This run uses the ASAP7 PDK with modified .lib files. The gates' delay, capacitance and power values were changed, so the results differ from those of the original ASAP7. The other PDK files (.lef, .gds, wire RC) are unchanged.

`src/rtl/csr_report_pkg.sv`:
```
// csr_report_pkg
// Shared definitions for csr_result_reporter:
//   - state_t    : reporter FSM states
//   - ASCII_*    : characters used in the report messages
//   - VAL_LAST / TO_LAST : index of the final byte of each message type
//   - hex_ascii  : 4-bit nibble to uppercase ASCII hex digit
package csr_report_pkg;

    typedef enum logic [1:0] {
        IDLE     = 2'd0,
        SEND_VAL = 2'd1,
        SEND_TO  = 2'd2
    } state_t;

    localparam logic [7:0] ASCII_P  = 8'h50;
    localparam logic [7:0] ASCII_F  = 8'h46;
    localparam logic [7:0] ASCII_T  = 8'h54;
    localparam logic [7:0] ASCII_O  = 8'h4F;
    localparam logic [7:0] ASCII_SP = 8'h20;
    localparam logic [7:0] ASCII_CR = 8'h0D;
    localparam logic [7:0] ASCII_LF = 8'h0A;

    // Value message: verdict, space, 8 hex digits, CR, LF (12 bytes).
    // Timeout message: 'T', 'O', CR, LF (4 bytes).
    localparam logic [3:0] VAL_LAST = 4'd11;
    localparam logic [3:0] TO_LAST  = 4'd3;

    function automatic logic [7:0] hex_ascii(input logic [3:0] nibble);
        if (nibble < 4'd10) begin
            return 8'h30 + {4'h0, nibble};
        end
        // 'A' (8'h41) minus 10
        return 8'h37 + {4'h0, nibble};
    endfunction

endpackage

```
`src/rtl/csr_result_reporter.sv`:
```
// csr_result_reporter
// Watches the CPU tohost CSR, latches a sticky pass/fail verdict on the first
// nonzero value, runs a post-reset watchdog and streams an ASCII report of
// every new nonzero value (and of a watchdog expiry) to a UART transmitter.
//
// Ports:
//   clk       in   1   single clock
//   rst       in   1   synchronous, active-high reset
//   csr       in  32   CPU tohost CSR value
//   tx_data   out  8   ASCII byte to transmitter (registered)
//   tx_valid  out  1   tx_data is valid (registered)
//   tx_ready  in   1   transmitter accepts the byte this cycle
//   done      out  1   sticky: first nonzero csr seen
//   pass      out  1   sticky: first nonzero csr was exactly 1
//   fail      out  1   sticky: first nonzero csr was not 1
//   timeout   out  1   sticky: watchdog expired before done
//
// Handshake: a byte transfers on every rising edge where tx_valid && tx_ready.
// Once tx_valid is raised, tx_valid and tx_data hold steady until that
// transfer happens; tx_valid never drops without a transfer except on reset.
module csr_result_reporter
    import csr_report_pkg::*;
#(
    parameter int TIMEOUT_CYCLES = 1000
) (
    input  logic        clk,
    input  logic        rst,
    input  logic [31:0] csr,
    output logic [7:0]  tx_data,
    output logic        tx_valid,
    input  logic        tx_ready,
    output logic        done,
    output logic        pass,
    output logic        fail,
    output logic        timeout
);

    localparam int               CNT_W   = $clog2(TIMEOUT_CYCLES + 1);
    localparam logic [CNT_W-1:0] CNT_MAX = CNT_W'(TIMEOUT_CYCLES);

    logic [31:0]      csr_q;
    logic [31:0]      pending_val;
    logic             pending_valid;
    logic             to_pending;
    logic [CNT_W-1:0] cnt;
    logic [31:0]      msg_val;
    logic [3:0]       idx;
    state_t           state;

    state_t           state_n;
    logic [3:0]       idx_n;
    logic [31:0]      msg_val_n;
    logic [7:0]       tx_data_n;
    logic             tx_valid_n;
    logic             take_val;
    logic             take_to;

    logic             evt;
    logic             to_fire;

    // Byte idx of the message being sent; digits are taken MSB-first.
    function automatic logic [7:0] msg_byte(input logic is_to,
                                            input logic [3:0] i,
                                            input logic [31:0] val);
        logic [7:0]  b;
        logic [3:0]  inv;
        logic [31:0] sh;
        b   = ASCII_LF;
        inv = 4'd9 - i;
        sh  = val >> {inv, 2'b00};
        if (is_to) begin
            case (i)
                4'd0:    b = ASCII_T;
                4'd1:    b = ASCII_O;
                4'd2:    b = ASCII_CR;
                default: b = ASCII_LF;
            endcase
        end else begin
            case (i)
                4'd0:    b = (val == 32'h1) ? ASCII_P : ASCII_F;
                4'd1:    b = ASCII_SP;
                4'd10:   b = ASCII_CR;
                4'd11:   b = ASCII_LF;
                default: b = hex_ascii(sh[3:0]);
            endcase
        end
        return b;
    endfunction

    assign evt     = (csr != 32'h0) && (csr != csr_q);
    // An event in the expiry cycle wins; the !timeout term makes it one-shot.
    assign to_fire = (cnt == CNT_MAX) && !done && !timeout && !evt;

    always_comb begin
        state_n    = state;
        idx_n      = idx;
        msg_val_n  = msg_val;
        tx_data_n  = tx_data;
        tx_valid_n = tx_valid;
        take_val   = 1'b0;
        take_to    = 1'b0;
        case (state)
            IDLE: begin
                // The first byte is loaded on the leaving edge so tx_valid
                // rises together with the state change.
                if (to_pending) begin
                    state_n    = SEND_TO;
                    idx_n      = 4'd0;
                    take_to    = 1'b1;
                    tx_data_n  = msg_byte(1'b1, 4'd0, 32'h0);
                    tx_valid_n = 1'b1;
                end else if (pending_valid) begin
                    state_n    = SEND_VAL;
                    idx_n      = 4'd0;
                    msg_val_n  = pending_val;
                    take_val   = 1'b1;
                    tx_data_n  = msg_byte(1'b0, 4'd0, pending_val);
                    tx_valid_n = 1'b1;
                end
            end
            SEND_VAL, SEND_TO: begin
                if (tx_valid && tx_ready) begin
                    if (idx == ((state == SEND_TO) ? TO_LAST : VAL_LAST)) begin
                        state_n    = IDLE;
                        idx_n      = 4'd0;
                        tx_valid_n = 1'b0;
                    end else begin
                        idx_n     = idx + 4'd1;
                        tx_data_n = msg_byte(state == SEND_TO, idx + 4'd1, msg_val);
                    end
                end
            end
            default: begin
                state_n    = IDLE;
                tx_valid_n = 1'b0;
            end
        endcase
    end

    always_ff @(posedge clk) begin
        if (rst) begin
            state         <= IDLE;
            idx           <= 4'd0;
            msg_val       <= 32'h0;
            tx_data       <= 8'h0;
            tx_valid      <= 1'b0;
            csr_q         <= 32'h0;
            pending_val   <= 32'h0;
            pending_valid <= 1'b0;
            to_pending    <= 1'b0;
            cnt           <= '0;
            done          <= 1'b0;
            pass          <= 1'b0;
            fail          <= 1'b0;
            timeout       <= 1'b0;
        end else begin
            state    <= state_n;
            idx      <= idx_n;
            msg_val  <= msg_val_n;
            tx_data  <= tx_data_n;
            tx_valid <= tx_valid_n;
            csr_q    <= csr;

            if (cnt != CNT_MAX) begin
                cnt <= cnt + 1'b1;
            end

            // A new event overrides the clear from the FSM taking the value.
            if (evt) begin
                pending_val   <= csr;
                pending_valid <= 1'b1;
            end else if (take_val) begin
                pending_valid <= 1'b0;
            end

            if (evt && !done) begin
                done <= 1'b1;
                pass <= (csr == 32'h1);
                fail <= (csr != 32'h1);
            end

            if (to_fire) begin
                timeout    <= 1'b1;
                to_pending <= 1'b1;
            end else if (take_to) begin
                to_pending <= 1'b0;
            end
        end
    end

endmodule

```
`config.mk`:
```
export PLATFORM = asap7
export DESIGN_NAME = csr_result_reporter
export DESIGN_NICKNAME = d
export VERILOG_FILES = /design/src/rtl/csr_report_pkg.sv /design/src/rtl/csr_result_reporter.sv
export SDC_FILE = /design/constraint.sdc
export NUM_CORES = 1
export LEC_CHECK = 0
export BC_NLDM_LIB_FILES = /design/modified/asap7sc7p5t_AO_RVT_FF_nldm_211120.lib /design/modified/asap7sc7p5t_INVBUF_RVT_FF_nldm_220122.lib /design/modified/asap7sc7p5t_OA_RVT_FF_nldm_211120.lib /design/modified/asap7sc7p5t_SIMPLE_RVT_FF_nldm_211120.lib /design/modified/asap7sc7p5t_SEQ_RVT_FF_nldm_220123.lib
export BUFFER_PORTS_ARGS = -buffer_cell BUFx4_ASAP7_75t_R
export CORE_MARGIN = 1
export CORE_UTILIZATION = 40
export CORNER = BC
export CTS_CLUSTER_DIAMETER = 40
export DETAILED_ROUTE_END_ITERATION = 6
export RECOVER_POWER = 25
export SLEW_MARGIN = 20
export SYNTH_ARGS = -nofsm -noshare
export SYNTH_HDL_FRONTEND = slang
export SYNTH_SLANG_ARGS = --single-unit
```
`constraint.sdc`:
```
# times in ps, capacitances in fF
create_clock -name clk -period 475 [get_ports clk]
set_input_delay 47.5 -clock clk [delete_from_list [all_inputs] [get_ports clk]]
set_output_delay 47.5 -clock clk [all_outputs]
set_load 5 [all_outputs]
```
`asap7_excerpts/config.mk`:
```
# From asap7/config.mk (excerpt)
# The design's config.mk overrides what is set with ?=.
export DONT_USE_CELLS          = *x1p*_ASAP7* *xp*_ASAP7*
export DONT_USE_CELLS          += SDF* ICG*
export IO_PLACER_H             ?= M4
export IO_PLACER_V             ?= M5
export PLACE_DENSITY ?= 0.60
export MIN_ROUTING_LAYER       ?= M2
export MIN_CLK_ROUTING_LAYER   ?= M4
export MAX_ROUTING_LAYER       ?= M7
```
`asap7_excerpts/tech.lef`:
```
# From asap7/lef/asap7_tech_1x_201209.lef (excerpt)
LAYER M1
  TYPE ROUTING ;
  DIRECTION VERTICAL ;
  PITCH 0.036 ;
  WIDTH 0.018 ;
END M1
LAYER M2
  TYPE ROUTING ;
  DIRECTION HORIZONTAL ;
  WIDTH 0.018 ;
  PITCH 0.045 0.036 ;
END M2
LAYER M3
  TYPE ROUTING ;
  DIRECTION VERTICAL ;
  PITCH 0.036 ;
  WIDTH 0.018 ;
END M3
LAYER M4
  TYPE ROUTING ;
  DIRECTION HORIZONTAL ;
  PITCH 0.048 ;
  WIDTH 0.024 ;
END M4
LAYER M5
  TYPE ROUTING ;
  DIRECTION VERTICAL ;
  PITCH 0.048 ;
  WIDTH 0.024 ;
END M5
LAYER M6
  TYPE ROUTING ;
  DIRECTION HORIZONTAL ;
  PITCH 0.064 ;
  WIDTH 0.032 ;
END M6
LAYER M7
  TYPE ROUTING ;
  DIRECTION VERTICAL ;
  PITCH 0.064 ;
  WIDTH 0.032 ;
  TYPE ROUTING ;
  DIRECTION VERTICAL ;
END M7
# From asap7/lef/asap7sc7p5t_28_R_1x_220121a.lef (excerpt)
SITE asap7sc7p5t
  CLASS CORE ;
  SIZE 0.054 BY 0.270 ;
END asap7sc7p5t
```
`asap7_excerpts/setRC.tcl`:
```
# From asap7/setRC.tcl (excerpt)
# kohm/um and fF/um, for estimates until the routed wires are extracted.
set_layer_rc -layer M2 -resistance 4.62311E-02 -capacitance 1.84542E-01
set_layer_rc -layer M3 -resistance 3.63251E-02 -capacitance 1.53955E-01
set_layer_rc -layer M4 -resistance 2.03083E-02 -capacitance 1.89434E-01
set_layer_rc -layer M5 -resistance 1.93005E-02 -capacitance 1.71593E-01
set_layer_rc -layer M6 -resistance 1.18619E-02 -capacitance 1.76146E-01
set_layer_rc -layer M7 -resistance 1.25311E-02 -capacitance 1.47030E-01
set_wire_rc -signal -resistance 3.23151E-02 -capacitance 1.73323E-01
set_wire_rc -clock -resistance 5.13971E-02 -capacitance 1.44549E-01
```
`asap7_excerpts/modified/cells.lib`:
```
/* modified .lib (not the original values) */
/* An excerpt, not the whole library; the values are the modified ones that the flow read. It holds,
   for a selection of cell families, the type with the most instances after synthesis. It also
   covers part of the worst setup path after synthesis. Delay tables are given for some arcs of that
   path, cut to the rows and columns near its slews and loads. Where several tables fit an arc's
   edges, the slowest sets its delay; tables that set no delay on this path are left out. Further
   tables are examples, with their first few index points only. All files have the units and
   conditions of the first. Everything else is left out. */
/* /design/modified/asap7sc7p5t_AO_RVT_FF_nldm_211120.lib (modified) */
library (asap7sc7p5t_AO_RVT_FF_nldm_211120) {
  delay_model : table_lookup;
  capacitive_load_unit (1,ff);
  leakage_power_unit : "1pW";
  time_unit : "1ps";
  voltage_unit : "1V";
  nom_voltage : 0.77;
  lu_table_template (delay_template_7x7_x1) {
    variable_1 : input_net_transition;
    variable_2 : total_output_net_capacitance;
  }
  cell (AO21x1_ASAP7_75t_R) {
    area : 0.08748;
    leakage_power () {
      value : 155.829;
    }
    pin (Y) {
      direction : output;
      function : "(A1 * A2) + (B)";
    }
    pin (A1) {
      direction : input;
      capacitance : 0.415405;
    }
    pin (A2) {
      direction : input;
      capacitance : 0.424896;
    }
    pin (B) {
      direction : input;
      capacitance : 0.42509;
    }
  }
  cell (AO221x1_ASAP7_75t_R) {
    area : 0.1458;
    pin (Y) {
      direction : output;
      function : "(A1 * A2) + (B1 * B2) + (C)";
      timing () {
        related_pin : "A1";
        timing_sense : positive_unate;
        timing_type : combinational;
        when : "(A2 * !B1 * !B2 * !C)";
        cell_rise (delay_template_7x7_x1) {
          index_1 ("20, 40, 80");
          index_2 ("0.72, 1.44, 2.88");
          values ( \
            "38.5842, 42.6335, 49.6067", \
            "46.7463, 50.8663, 57.851", \
            "58.0417, 62.1816, 69.1992" \
          );
        }
      }
    }
    pin (A1) {
      direction : input;
      capacitance : 0.351347;
    }
    pin (A2) {
      direction : input;
      capacitance : 0.328442;
    }
    pin (B1) {
      direction : input;
      capacitance : 0.382191;
    }
    pin (B2) {
      direction : input;
      capacitance : 0.360183;
    }
    pin (C) {
      direction : input;
      capacitance : 0.358056;
    }
  }
  cell (AO33x2_ASAP7_75t_R) {
    area : 0.1458;
    pin (Y) {
      direction : output;
      function : "(A1 * A2 * A3) + (B1 * B2 * B3)";
      timing () {
        related_pin : "B1";
        timing_sense : positive_unate;
        timing_type : combinational;
        when : "(A1 * A2 * !A3 * B2 * B3)";
        cell_rise (delay_template_7x7_x1) {
          index_1 ("10, 20");
          index_2 ("1.44, 2.88");
          values ( \
            "35.9316, 41.0272", \
            "40.479, 45.5611" \
          );
        }
      }
    }
    pin (A1) {
      direction : input;
      capacitance : 0.365721;
    }
    pin (A2) {
      direction : input;
      capacitance : 0.322585;
    }
    pin (A3) {
      direction : input;
      capacitance : 0.344974;
    }
    pin (B1) {
      direction : input;
      capacitance : 0.388172;
    }
    pin (B2) {
      direction : input;
      capacitance : 0.349132;
    }
    pin (B3) {
      direction : input;
      capacitance : 0.363458;
    }
  }
}
/* /design/modified/asap7sc7p5t_INVBUF_RVT_FF_nldm_220122.lib (modified) */
library (asap7sc7p5t_INVBUF_RVT_FF_nldm_211120) {
  lu_table_template (delay_template_7x7_x1) {
    variable_1 : input_net_transition;
    variable_2 : total_output_net_capacitance;
  }
  cell (BUFx2_ASAP7_75t_R) {
    area : 0.0729;
    leakage_power () {
      value : 158.301;
    }
    pin (Y) {
      direction : output;
      function : "A";
      timing () {
        related_pin : "A";
        timing_sense : positive_unate;
        timing_type : combinational;
        cell_rise (delay_template_7x7_x1) {
          index_1 ("5, 10, 20");
          index_2 ("1.44, 2.88");
          values ( \
            "20.0195, 23.6274", \
            "22.425, 26.0238", \
            "26.688, 30.2643" \
          );
        }
      }
    }
    pin (A) {
      direction : input;
      capacitance : 0.536649;
    }
  }
  cell (INVx1_ASAP7_75t_R) {
    area : 0.04374;
    leakage_power () {
      value : 38.8133;
    }
    pin (Y) {
      direction : output;
      function : "!A";
      timing () {
        related_pin : "A";
        timing_sense : negative_unate;
        timing_type : combinational;
        cell_rise (delay_template_7x7_x1) {
          index_1 ("5, 10");
          index_2 ("0.72, 1.44, 2.88");
          values ( \
            "5.71435, 7.88715, 12.1418", \
            "7.34051, 9.73738, 13.9729" \
          );
        }
      }
    }
    pin (A) {
      direction : input;
      capacitance : 0.50595;
    }
  }
}
/* /design/modified/asap7sc7p5t_OA_RVT_FF_nldm_211120.lib (modified) */
library (asap7sc7p5t_OA_RVT_FF_nldm_211120) {
  lu_table_template (delay_template_7x7_x1) {
    variable_1 : input_net_transition;
    variable_2 : total_output_net_capacitance;
  }
  power_lut_template (power_template_7x7_x1) {
    variable_1 : input_transition_time;
    variable_2 : total_output_net_capacitance;
  }
  cell (OA211x2_ASAP7_75t_R) {
    area : 0.11664;
    leakage_power () {
      value : 194.47;
    }
    pin (Y) {
      direction : output;
      function : "(A1 * B * C) + (A2 * B * C)";
      timing () {
        related_pin : "C";
        timing_sense : positive_unate;
        timing_type : combinational;
        when : "(A1 * A2 * B)";
        cell_fall (delay_template_7x7_x1) {
          index_1 ("10, 20, 40");
          index_2 ("1.44, 2.88");
          values ( \
            "43.0059, 47.3824", \
            "47.9269, 52.3109", \
            "58.569, 62.9559" \
          );
        }
      }
      internal_power () {
        related_pin : "C";
        when : "(!A1 * A2 * B)";
        rise_power (power_template_7x7_x1) {
          index_1 ("5, 10, 20");
          index_2 ("1.44, 2.88");
          values ( \
            "0.227359, 0.233302", \
            "0.22525, 0.230993", \
            "0.222633, 0.227485" \
          );
        }
      }
    }
    pin (A1) {
      direction : input;
      capacitance : 0.524931;
    }
    pin (A2) {
      direction : input;
      capacitance : 0.553306;
    }
    pin (B) {
      direction : input;
      capacitance : 0.423906;
    }
    pin (C) {
      direction : input;
      capacitance : 0.433843;
    }
  }
}
/* /design/modified/asap7sc7p5t_SIMPLE_RVT_FF_nldm_211120.lib (modified) */
library (asap7sc7p5t_SIMPLE_RVT_FF_nldm_250407) {
  lu_table_template (delay_template_7x7) {
    variable_1 : input_net_transition;
    variable_2 : total_output_net_capacitance;
  }
  power_lut_template (power_template_7x7) {
    variable_1 : input_transition_time;
    variable_2 : total_output_net_capacitance;
  }
  cell (AND2x2_ASAP7_75t_R) {
    area : 0.08748;
    cell_leakage_power : 160.846;
    leakage_power () {
      value : 160.846;
    }
    pin (Y) {
      direction : output;
      function : "(A * B)";
      timing () {
        related_pin : "A";
        timing_sense : positive_unate;
        timing_type : combinational;
        cell_rise (delay_template_7x7) {
          index_1 ("20, 40");
          index_2 ("1.44, 2.88");
          values ( \
            "23.1215, 26.4746", \
            "26.4619, 29.8812" \
          );
        }
      }
    }
    pin (A) {
      direction : input;
      capacitance : 0.401524;
    }
    pin (B) {
      direction : input;
      capacitance : 0.409678;
    }
  }
  cell (NAND2x1_ASAP7_75t_R) {
    area : 0.08748;
    cell_leakage_power : 112.455;
    leakage_power () {
      value : 112.455;
    }
    pin (Y) {
      direction : output;
      function : "(!A) + (!B)";
      timing () {
        related_pin : "A";
        timing_sense : negative_unate;
        timing_type : combinational;
        cell_rise (delay_template_7x7) {
          index_1 ("5, 10, 20");
          index_2 ("0.72, 1.44");
          values ( \
            "13.0283, 16.3921", \
            "15.7819, 19.1658", \
            "20.6544, 24.6807" \
          );
        }
      }
      internal_power () {
        related_pin : "B";
        rise_power (power_template_7x7) {
          index_1 ("5, 10, 20");
          index_2 ("0.72, 1.44");
          values ( \
            "0.243452, 0.266172", \
            "0.222043, 0.241755", \
            "0.214474, 0.226266" \
          );
        }
      }
    }
    pin (A) {
      direction : input;
      capacitance : 0.863184;
    }
    pin (B) {
      direction : input;
      capacitance : 0.86444;
    }
  }
  cell (NOR2x1_ASAP7_75t_R) {
    area : 0.08748;
    cell_leakage_power : 106.425;
    leakage_power () {
      value : 106.425;
    }
    pin (Y) {
      direction : output;
      function : "(!A * !B)";
      timing () {
        related_pin : "A";
        timing_sense : negative_unate;
        timing_type : combinational;
        cell_rise (delay_template_7x7) {
          index_1 ("5, 10");
          index_2 ("0.72, 1.44");
          values ( \
            "11.2577, 14.392", \
            "13.2798, 16.5141" \
          );
        }
      }
    }
    pin (A) {
      direction : input;
      capacitance : 1.03497;
    }
    pin (B) {
      direction : input;
      capacitance : 1.04898;
    }
  }
  cell (OR4x1_ASAP7_75t_R) {
    area : 0.10206;
    cell_leakage_power : 162.53;
    leakage_power () {
      value : 162.53;
    }
    pin (Y) {
      direction : output;
      function : "(A) + (B) + (C) + (D)";
      timing () {
        related_pin : "A";
        timing_sense : positive_unate;
        timing_type : combinational;
        cell_rise (delay_template_7x7) {
          index_1 ("5, 10, 20");
          index_2 ("0.72, 1.44, 2.88");
          values ( \
            "14.8016, 17.8577, 23.5892", \
            "16.9165, 19.9763, 25.7246", \
            "19.8318, 22.9526, 28.7498" \
          );
        }
      }
    }
    pin (A) {
      direction : input;
      capacitance : 0.637222;
    }
    pin (B) {
      direction : input;
      capacitance : 0.595236;
    }
    pin (C) {
      direction : input;
      capacitance : 0.593964;
    }
    pin (D) {
      direction : input;
      capacitance : 0.61153;
    }
  }
  cell (TIELOx1_ASAP7_75t_R) {
    area : 0.04374;
    cell_leakage_power : 2.07838;
    leakage_power () {
      value : 2.07838;
    }
    pin (L) {
      direction : output;
      function : "0";
    }
  }
  cell (XNOR2x2_ASAP7_75t_R) {
    area : 0.16038;
    cell_leakage_power : 242.353;
    leakage_power () {
      value : 242.353;
    }
    pin (Y) {
      direction : output;
      function : "(A * B) + (!A * !B)";
      timing () {
        related_pin : "A";
        timing_sense : non_unate;
        timing_type : combinational;
        cell_rise (delay_template_7x7) {
          index_1 ("5, 10");
          index_2 ("1.44, 2.88, 5.76");
          values ( \
            "39.3971, 43.7051, 51.4396", \
            "41.5923, 45.9106, 53.6374" \
          );
        }
      }
    }
    pin (A) {
      direction : input;
      capacitance : 0.703456;
    }
    pin (B) {
      direction : input;
      capacitance : 0.659321;
    }
  }
}
/* /design/modified/asap7sc7p5t_SEQ_RVT_FF_nldm_220123.lib (modified) */
library (asap7sc7p5t_SEQ_RVT_FF_nldm_220123) {
  lu_table_template (delay_template_7x7) {
    variable_1 : input_net_transition;
    variable_2 : total_output_net_capacitance;
  }
  power_lut_template (passive_power_template_7x1) {
    variable_1 : input_transition_time;
  }
  cell (DFFHQNx1_ASAP7_75t_R) {
    area : 0.2916;
    leakage_power () {
      value : 242.624;
    }
    pin (QN) {
      direction : output;
      function : "IQN";
      timing () {
        related_pin : "CLK";
        timing_sense : non_unate;
        timing_type : rising_edge;
        cell_fall (delay_template_7x7) {
          index_1 ("5, 10");
          index_2 ("1.44, 2.88, 5.76");
          values ( \
            "56.5466, 65.6735, 79.6723", \
            "58.961, 68.0901, 82.0873" \
          );
        }
      }
    }
    pin (CLK) {
      direction : input;
      capacitance : 0.495909;
      internal_power () {
        when : "(!D * !QN)";
        fall_power (passive_power_template_7x1) {
          index_1 ("5, 10");
          values ( \
            "0.693441, 0.687844" \
          );
        }
      }
    }
    pin (D) {
      direction : input;
      capacitance : 0.590282;
    }
    ff (IQN,IQNN) {
      clocked_on : "CLK";
      next_state : "!D";
    }
  }
}
```
Results with the modified .lib:
# Yosys cells after proc, flatten, opt, wreduce, memory -nomap -nowiden
# Index checks and enable logic that the tools add are counted.
dict set report totals {
  inputBits 35
  wordCells 104
  out_inout_bits 13
  regBits 127
}
dict set report classes {
  n_lt_le_gt_ge 1
  n_reduce_logical 21
  bitwise_logic 1
  add_sub_neg 5
  muxes 43
  shift 1
  n_eq_ne 18
}
# operator n
set op_table {}
lappend op_table {{== test 32 x 1 -> 1 bit, second input constant} 3}
lappend op_table {{2-to-1 mux 8 bit} 7}
lappend op_table {{!= test 32 x 1 -> 1 bit, second input constant} 1}
lappend op_table {{!= test 32 bit} 1}
lappend op_table {{case mux 8 bit (4 select lines)} 1}
lappend op_table {{nonzero test 32 bit} 1}
lappend op_table {{right shift 32 x 6 -> 4 bit} 1}
lappend op_table {{case mux 7 bit (3 select lines)} 1}
lappend op_table {{2-to-1 mux 4 bit} 5}
lappend op_table {{2-to-1 mux 1 bit} 19}
lappend op_table {{case mux 8 bit (2 select lines)} 1}
lappend op_table {{adder 6 x 4 -> 7 bit, first input constant} 2}
lappend op_table {{adder 10 x 1 -> 10 bit, second input constant} 1}
lappend op_table {{== test 10 bit, second input constant} 1}
lappend op_table {{2-to-1 mux 5 bit} 2}
lappend op_table {{!= test 10 bit, second input constant} 1}
lappend op_table {{AND reduction 3 bit} 3}
lappend op_table {{== test 4 bit, second input constant} 2}
lappend op_table {{2-to-1 mux 2 bit} 4}
lappend op_table {{case mux 4 bit (2 select lines)} 1}
lappend op_table {{logical AND 1 bit} 6}
lappend op_table {{!= test 2 bit, second input constant} 3}
lappend op_table {{nonzero test 2 bit} 3}
lappend op_table {{adder 4 x 1 -> 4 bit, second input constant} 1}
lappend op_table {{17 further kinds} 19}

# Longest topological paths before layout
dict set report depth {
  word_depth 16
  ltp_mapped 11
  mapped_depth_nobuf 7
}

# Worst setup path before layout
# OpenSTA, ideal clock, no wires.
dict set report synth_timing {
  path_kind {reg-to-reg}
  start {reg idx[0]}
  end {reg tx_data[4]}
  period_less_slack_ps 394.0
  path_slack_ps 81.0
  required_ps 450.9
  path_buffers 3
  t_arrival_ps 369.9
  setup_time_ps 24.1
  path_stages_with_launch 10
  cell_sequence {DFFHQNx1 -> BUFx2 -> BUFx2 -> OA211x2 -> OAI22x1 -> AND2x2 -> AO21x1 -> AO221x1 -> AO33x2 -> BUFx2}
}
dict set report synth_via {
  elab_chain_len 16
  elab_cells_between_ends 28
  classes_between {4 x add/sub; 1 x order compare; 6 x eq/ne; 1 x shift; 14 x mux; 2 x reduce/logical}
}
# item line_no
set synth_rtl {}
lappend synth_rtl {{start, declared} csr_result_reporter.sv:47} ;# logic [3:0] idx;
lappend synth_rtl {{start signal, assigned} csr_result_reporter.sv:158} ;# idx <= idx_n;
lappend synth_rtl {{adder 4 x 1 -> 4 bit} csr_result_reporter.sv:129} ;# tx_data_n = msg_byte(state == SEND_TO, idx + 4'd1, msg_val);
lappend synth_rtl {{subtractor 4 bit} csr_result_reporter.sv:69} ;# inv = 4'd9 - i;
lappend synth_rtl {{right shift 32 x 6 -> 4 bit} csr_result_reporter.sv:70} ;# sh = val >> {inv, 2'b00};
lappend synth_rtl {{< comparator 4 bit} csr_report_pkg.sv:29} ;# if (nibble < 4'd10) begin
lappend synth_rtl {{2-to-1 mux 1 bit} csr_report_pkg.sv:29}
lappend synth_rtl {{2-to-1 mux 1 bit} csr_result_reporter.sv:79} ;# case (i)
lappend synth_rtl {{2-to-1 mux 1 bit} csr_result_reporter.sv:71} ;# if (is_to) begin
lappend synth_rtl {{2-to-1 mux 1 bit} csr_result_reporter.sv:123} ;# if (idx == ((state == SEND_TO) ? TO_LAST : VAL_LAST)) begin
lappend synth_rtl {{2-to-1 mux 1 bit} csr_result_reporter.sv:122} ;# if (tx_valid && tx_ready) begin
lappend synth_rtl {{2-to-1 mux 1 bit} csr_result_reporter.sv:102} ;# case (state)
lappend synth_rtl {{2-to-1 mux 8 bit} csr_report_pkg.sv:33} ;# return 8'h37 + {4'h0, nibble};
lappend synth_rtl {{case mux 8 bit (4 select lines)} csr_result_reporter.sv:79}
lappend synth_rtl {{2-to-1 mux 8 bit} csr_result_reporter.sv:71}
lappend synth_rtl {{2-to-1 mux 8 bit} csr_result_reporter.sv:123}
lappend synth_rtl {{2-to-1 mux 8 bit} csr_result_reporter.sv:122}
lappend synth_rtl {{case mux 8 bit (2 select lines)} csr_result_reporter.sv:102}
lappend synth_rtl {{end signal, assigned} csr_result_reporter.sv:160} ;# tx_data <= tx_data_n;
lappend synth_rtl {{end, declared} csr_result_reporter.sv:29} ;# output logic [7:0] tx_data,
# Several ways; a longest one is shown, not always the timed one. The select of a mux whose other input is x is not followed.
# A chain may end at the register's enable or synchronous reset.

# The excerpt's cells in the synthesized netlist
# cell_type n total_area_um2
set synth_cell_usage {}
lappend synth_cell_usage {DFFHQNx1 126 36.742}
lappend synth_cell_usage {NAND2x1 93 8.136}
lappend synth_cell_usage {OA211x2 74 8.631}
lappend synth_cell_usage {INVx1 63 2.756}
lappend synth_cell_usage {AND2x2 56 4.899}
lappend synth_cell_usage {BUFx2 35 2.552}
lappend synth_cell_usage {XNOR2x2 27 4.330}
lappend synth_cell_usage {OR4x1 20 2.041}
lappend synth_cell_usage {AO21x1 17 1.487}
lappend synth_cell_usage {NOR2x1 7 0.612}
lappend synth_cell_usage {AO33x2 2 0.292}
lappend synth_cell_usage {AO221x1 1 0.146}
lappend synth_cell_usage {TIELOx1 1 0.044}
lappend synth_cell_usage {{other types (20)} 134 15.659}
lappend synth_cell_usage {total 656 88.326}

# Slew, load and delay along the worst setup path after synthesis
# OpenSTA, ideal clock, no wires.
dict set report synth_path_start {
  path_kind {reg-to-reg}
  launch_clock_arrival_ps 0.0
}
# cell_type arc edge_in_out input_slew_ps fanout load_cap_fF arc_delay_ps
set synth_path_arcs {}
lappend synth_path_arcs {DFFHQNx1 {CLK -> QN} {rise -> fall} 0.0 4 2.64 61.7}
lappend synth_path_arcs {BUFx2 {A -> Y} {fall -> fall} 37.2 10 5.30 43.4}
lappend synth_path_arcs {BUFx2 {A -> Y} {fall -> fall} 26.5 10 6.96 42.5}
lappend synth_path_arcs {OA211x2 {C -> Y} {fall -> fall} 32.0 1 1.20 53.6}
lappend synth_path_arcs {OAI22x1 {B2 -> Y} {fall -> rise} 16.2 2 1.26 20.8}
lappend synth_path_arcs {AND2x2 {A -> Y} {rise -> rise} 28.4 1 0.42 22.1}
lappend synth_path_arcs {AO21x1 {A2 -> Y} {rise -> rise} 7.9 5 2.48 29.3}
lappend synth_path_arcs {AO221x1 {A1 -> Y} {rise -> rise} 28.2 1 0.39 40.0}
lappend synth_path_arcs {AO33x2 {B1 -> Y} {rise -> rise} 13.0 1 0.54 34.1}
lappend synth_path_arcs {BUFx2 {A -> Y} {rise -> rise} 14.7 1 0.59 22.3}
dict set report synth_path_end {
  t_arrival_ps 369.9
  required_ps 450.9
  path_slack_ps 81.0
}

Results with the modified .lib:
==> results.txt <==
From bottom edge to top edge, the die measures 16.9 microns. The initial cell density of the core came out at 0.409. The run gives 117 nW as the cell leakage power.

At the end of routability-driven placement, the weighted congestion stood at 0.558. A synthesized cell averages 0.135 sq um. STA classifies the critical path endpoint as a flip-flop. The cell area after placement was 93.2 sq um.

Worst min-delay path category: input port to flip-flop. For the clock sink count, the log shows 126. TritonCTS built the clock tree. The die covers 284 sq um. Once detailed placement completed, the half-perimeter wirelength came to 1.20 mm.

The worst stage delay on the critical path is 101 ps. The top fanout value on the critical path works out to 16. The run gives 567 ps as the required time of the critical path.

The number of antenna diodes in the final layout is 0. Walking the worst path, the cells encountered are BUFx3, OR3x1, AO22x1, NOR2x1, AND3x1, NAND2x1, OA211x2. The tools report the synthesis warning total as 1. In this run, placement finished with an instance count of 773.

The tools report the sum of M4 wire segment lengths after detailed routing as 106 microns. STA classifies the critical path startpoint as a flip-flop. Aggregate negative setup slack: 0 ps.

The logs give 99 ps for the insertion delay of the later-clocked pin in the worst-skew pair and 0 for the aggregate global routing overflow. The run gives 0.0746 as the total track usage. The run gives 33 as the distinct cell type count of the synthesized netlist.

The flow ran to the end, and the final reports show no timing, DRC or antenna violations. In this run the worst setup path begins at idx[0]. The clock passes through at most 2 buffers. The first global-routing pass estimated 2.75 mm of wire. At the placement stage, the worst setup path has a slack of 47.9 ps. The detailed router put a total of 723 microns of wire on M2.

The tools report the finished layout cell area as 106 sq um. In this run the horizontal extent of the chip is 16.9 microns. After floorplanning, the core was divided into 54 placement rows. The share of the cycle needed by the critical path after routing came out at 0.895.

The tools report the worst reg2reg path startpoint as idx[0]. The filler cells instantiated in the layout total 1047. Summed over all instances, the cell type with the most area after synthesis is DFFHQNx1_ASAP7_75t_R. The total number of vias was 6089; the peak supply drop was 2.48 mV. The register area share after synthesis is 0.416.

The root buffer cell chosen for the clock tree is BUFx4_ASAP7_75t_R. After detailed routing, the number of remaining DRC violations is 0. The total length of routed wires was 1.71 mm. The fraction of synthesized cell area taken by the top area cell type was 0.416.

The number of maximum-capacitance constraint violations was 0. After detailed routing, no signal wire sits above M5. On the final layout, the worst clock skew is 6.08 ps.

After detailed routing, the M3 layer carries 848 microns of wire. For the data arrival at the endpoint of the critical path, the log shows 517 ps. After synthesis, the most frequently instantiated cells are DFFHQNx1_ASAP7_75t_R, NAND2x1_ASAP7_75t_R, OA211x2_ASAP7_75t_R, INVx1_ASAP7_75t_R, AND2x2_ASAP7_75t_R. Buffers placed on the I/O ports in this run total 46.

Buffers inserted during clock tree synthesis total 17. For this run, the detailed router's first-pass iteration total came to 4. The most used flip-flop cell after synthesis was DFFHQNx1_ASAP7_75t_R. Timing would allow up to 2.35 GHz. From synthesis to final layout, the design area changed by 19.8%.

After the first detailed-routing iteration, the DRC count stood at 193. Setup repair after global routing left no endpoint under its margin. For this design, the slowest cell found on the critical path is DFFHQNx1_ASAP7_75t_R.

The clock transition time at the flip-flop clock pins of the worst setup and hold paths works out to 20 ps. Synthesis produced a netlist whose cell count is 656. The total number of nets in the final design is 788, and the total standard cell area after synthesis is 88.3 sq um. For the headroom to the max-slew limit, the log shows 0.503. The worst register-to-register path ends at msg_val[10]. The proportion of layout cells with a drive suffix above 1 was 0.443.

The core box area was 216 sq um; the average routed wire per standard cell was 1.96 microns. For the largest net degree at the start of global routing, the log shows 105. The via count of the first global-routing pass was 5703; the worst setup margin was 50.0 ps. The number of nets handed over by synthesis was 691. The count of cells in the finished layout, fillers not included, comes to 874. The actual slew at the worst max-slew pin came out at 159 ps.

The run gives 0.490 as the final core utilization. The synthesis-stage register bit count works out to 126. By area the synthesized netlist is led by DFFHQNx1_ASAP7_75t_R, OA211x2_ASAP7_75t_R, NAND2x1_ASAP7_75t_R, AND2x2_ASAP7_75t_R, XNOR2x2_ASAP7_75t_R. The share of flip-flops with an asynchronous set or reset after synthesis is 0, and the count of final hold-check violations is 0.

Kind of critical path: flip-flop to flip-flop. The run gives 0 as the number of antenna-violating nets in the routed design. For flop-to-flop paths, the worst setup slack is 50 ps. The average via count per standard cell works out to 6.97.

Power spread over the standard cell area amounts to 8920 nW/um^2. Setup violations remaining at the end of the flow were counted as 0. In this run the worst setup path terminates at msg_val[10]. The clock tree synthesis step divided the H-tree into 4 levels.

The tools report the number of placed I/O pins as 48. The tools report the final max-slew violation count as 0. In the post-synthesis netlist, the cell with the most instances is DFFHQNx1_ASAP7_75t_R. The cell depth of the worst flop-to-flop path is 7, and the time the worst path needs with I/O delays and setup is 425 ps. The number of gates given a new drive strength after cts was 0.
## stage by stage
| stage | power (mW) | hold WS, ps |
|---|---|---|
| 2_1_floorplan | 0.529 | 49.4 |
| 3_3_place_gp | 0.555 | 62.4 |
| 3_5_place_dp | 0.556 | 63.4 |
| 4_1_cts | 0.950 | 6.66 |
| 5_1_grt | 0.971 | 5.43 |
| 6_report | 0.944 | 10.3 |
## cell type report
| class | count | area [sq um] | share of cell area |
|---|---|---|---|
| multi-input cells | 420 | 45.0 | 0.425 |
| repair buffers | 123 | 10.5 | 0.0989 |
| tie cells | 1 | 0.0437 | 0.000413 |
| well taps | 108 | 3.15 | 0.0298 |
| inverters | 64 | 2.81 | 0.0266 |
| flip-flops and latches | 126 | 36.7 | 0.347 |
| clock buffers | 20 | 4.68 | 0.0442 |
| clock inverters | 12 | 2.93 | 0.0277 |
## flip-flops by register name, indices dropped and copies added, names as in the netlist
signal,cells
pending_val,32
state,2
pending_valid,1
csr_q,32
tx_valid,1
done,1
pass,1
fail,1
to_pending,1
tx_data,7
cnt,10
msg_val,32
idx,4
timeout,1
## kinds of logic (layout without fill, tap and decap cells)
kind of cell              Yosys count  in the layout  synth area share
AOI/OAI and AO/OA                 151            151             0.209
other                               1              1          0.000495
and+or+nand+nor                   240            240             0.248
buffers and inverters             109            219            0.0743
xor gates and xnor gates           29             29            0.0527
DFF                               126            126             0.416
## worst min-delay path by stage
stage                            endpoint  cells after the start  slack (ps)     from
after floorplan                 csr_q[10]                      1          49  csr[10]
after global placement               done                      1          62     done
after detailed placement             done                      1          63     done
after CTS                  pending_val[0]                      4           7   csr[0]
after global routing      pending_val[22]                      3           5  csr[22]
final                      pending_val[0]                      4          10   csr[0]
## per-layer routing
metal / vias to the layer above / track usage
M1: 2467 / -
M2: 3351 / 0.173
M3: 225 / 0.149
M4: 46 / 0.0227
M5: 0 / 0.0166
M6: 0 / 0
M7: - / 0
## power breakdown
group	switching [mW]	total [mW]	internal, mW
Clock	0.182	0.392	0.210
Combinational	0.0603	0.131	0.0709
Sequential	0.0174	0.420	0.403
Total	0.260	0.944	0.684
## worst max-delay path, delay by kind of cell, from the launching register on
kind | cells | cell delay (ps)
compound gates | 2 | 102
buf+inv | 1 | 51
flops | 1 | 101
simple gates | 4 | 160
## layout by cell type (no fill, tap or decap)
master / n
OR2x2_ASAP7_75t_R: 4
AO32x1_ASAP7_75t_R: 2
BUFx24_ASAP7_75t_R: 3
CKINVDCx5p33_ASAP7_75t_R: 4
OR3x1_ASAP7_75t_R: 16
NOR2x1_ASAP7_75t_R: 7
OAI21x1_ASAP7_75t_R: 10
CKINVDCx6p67_ASAP7_75t_R: 2
INVx1_ASAP7_75t_R: 64
XNOR2x2_ASAP7_75t_R: 27
AO22x1_ASAP7_75t_R: 9
DFFHQNx1_ASAP7_75t_R: 126
BUFx3_ASAP7_75t_R: 6
CKINVDCx8_ASAP7_75t_R: 2
OR5x1_ASAP7_75t_R: 4
AO21x1_ASAP7_75t_R: 17
AND5x1_ASAP7_75t_R: 10
AO211x2_ASAP7_75t_R: 8
INVx4_ASAP7_75t_R: 3
BUFx10_ASAP7_75t_R: 16
AND2x2_ASAP7_75t_R: 56
AND4x1_ASAP7_75t_R: 13
AOI221x1_ASAP7_75t_R: 1
OA211x2_ASAP7_75t_R: 74
TIELOx1_ASAP7_75t_R: 1
BUFx2_ASAP7_75t_R: 70
BUFx4_ASAP7_75t_R: 47
XOR2x2_ASAP7_75t_R: 2
OA21x2_ASAP7_75t_R: 10
BUFx6f_ASAP7_75t_R: 1
AO221x1_ASAP7_75t_R: 1
OR4x1_ASAP7_75t_R: 20
AND3x1_ASAP7_75t_R: 17
OAI22x1_ASAP7_75t_R: 7
AOI21x1_ASAP7_75t_R: 9
AO33x2_ASAP7_75t_R: 2
INVx2_ASAP7_75t_R: 1
NAND2x1_ASAP7_75t_R: 93
OA22x2_ASAP7_75t_R: 1
## what timing repair did
item / CTS / global route
hold endpoints to repair: 72 / 0
hold buffers: 67 / 0
setup buffers: 0 / 0
endpoints found under the setup margin: 0 / 0
Note: power is estimated with default switching activity, not from simulation.
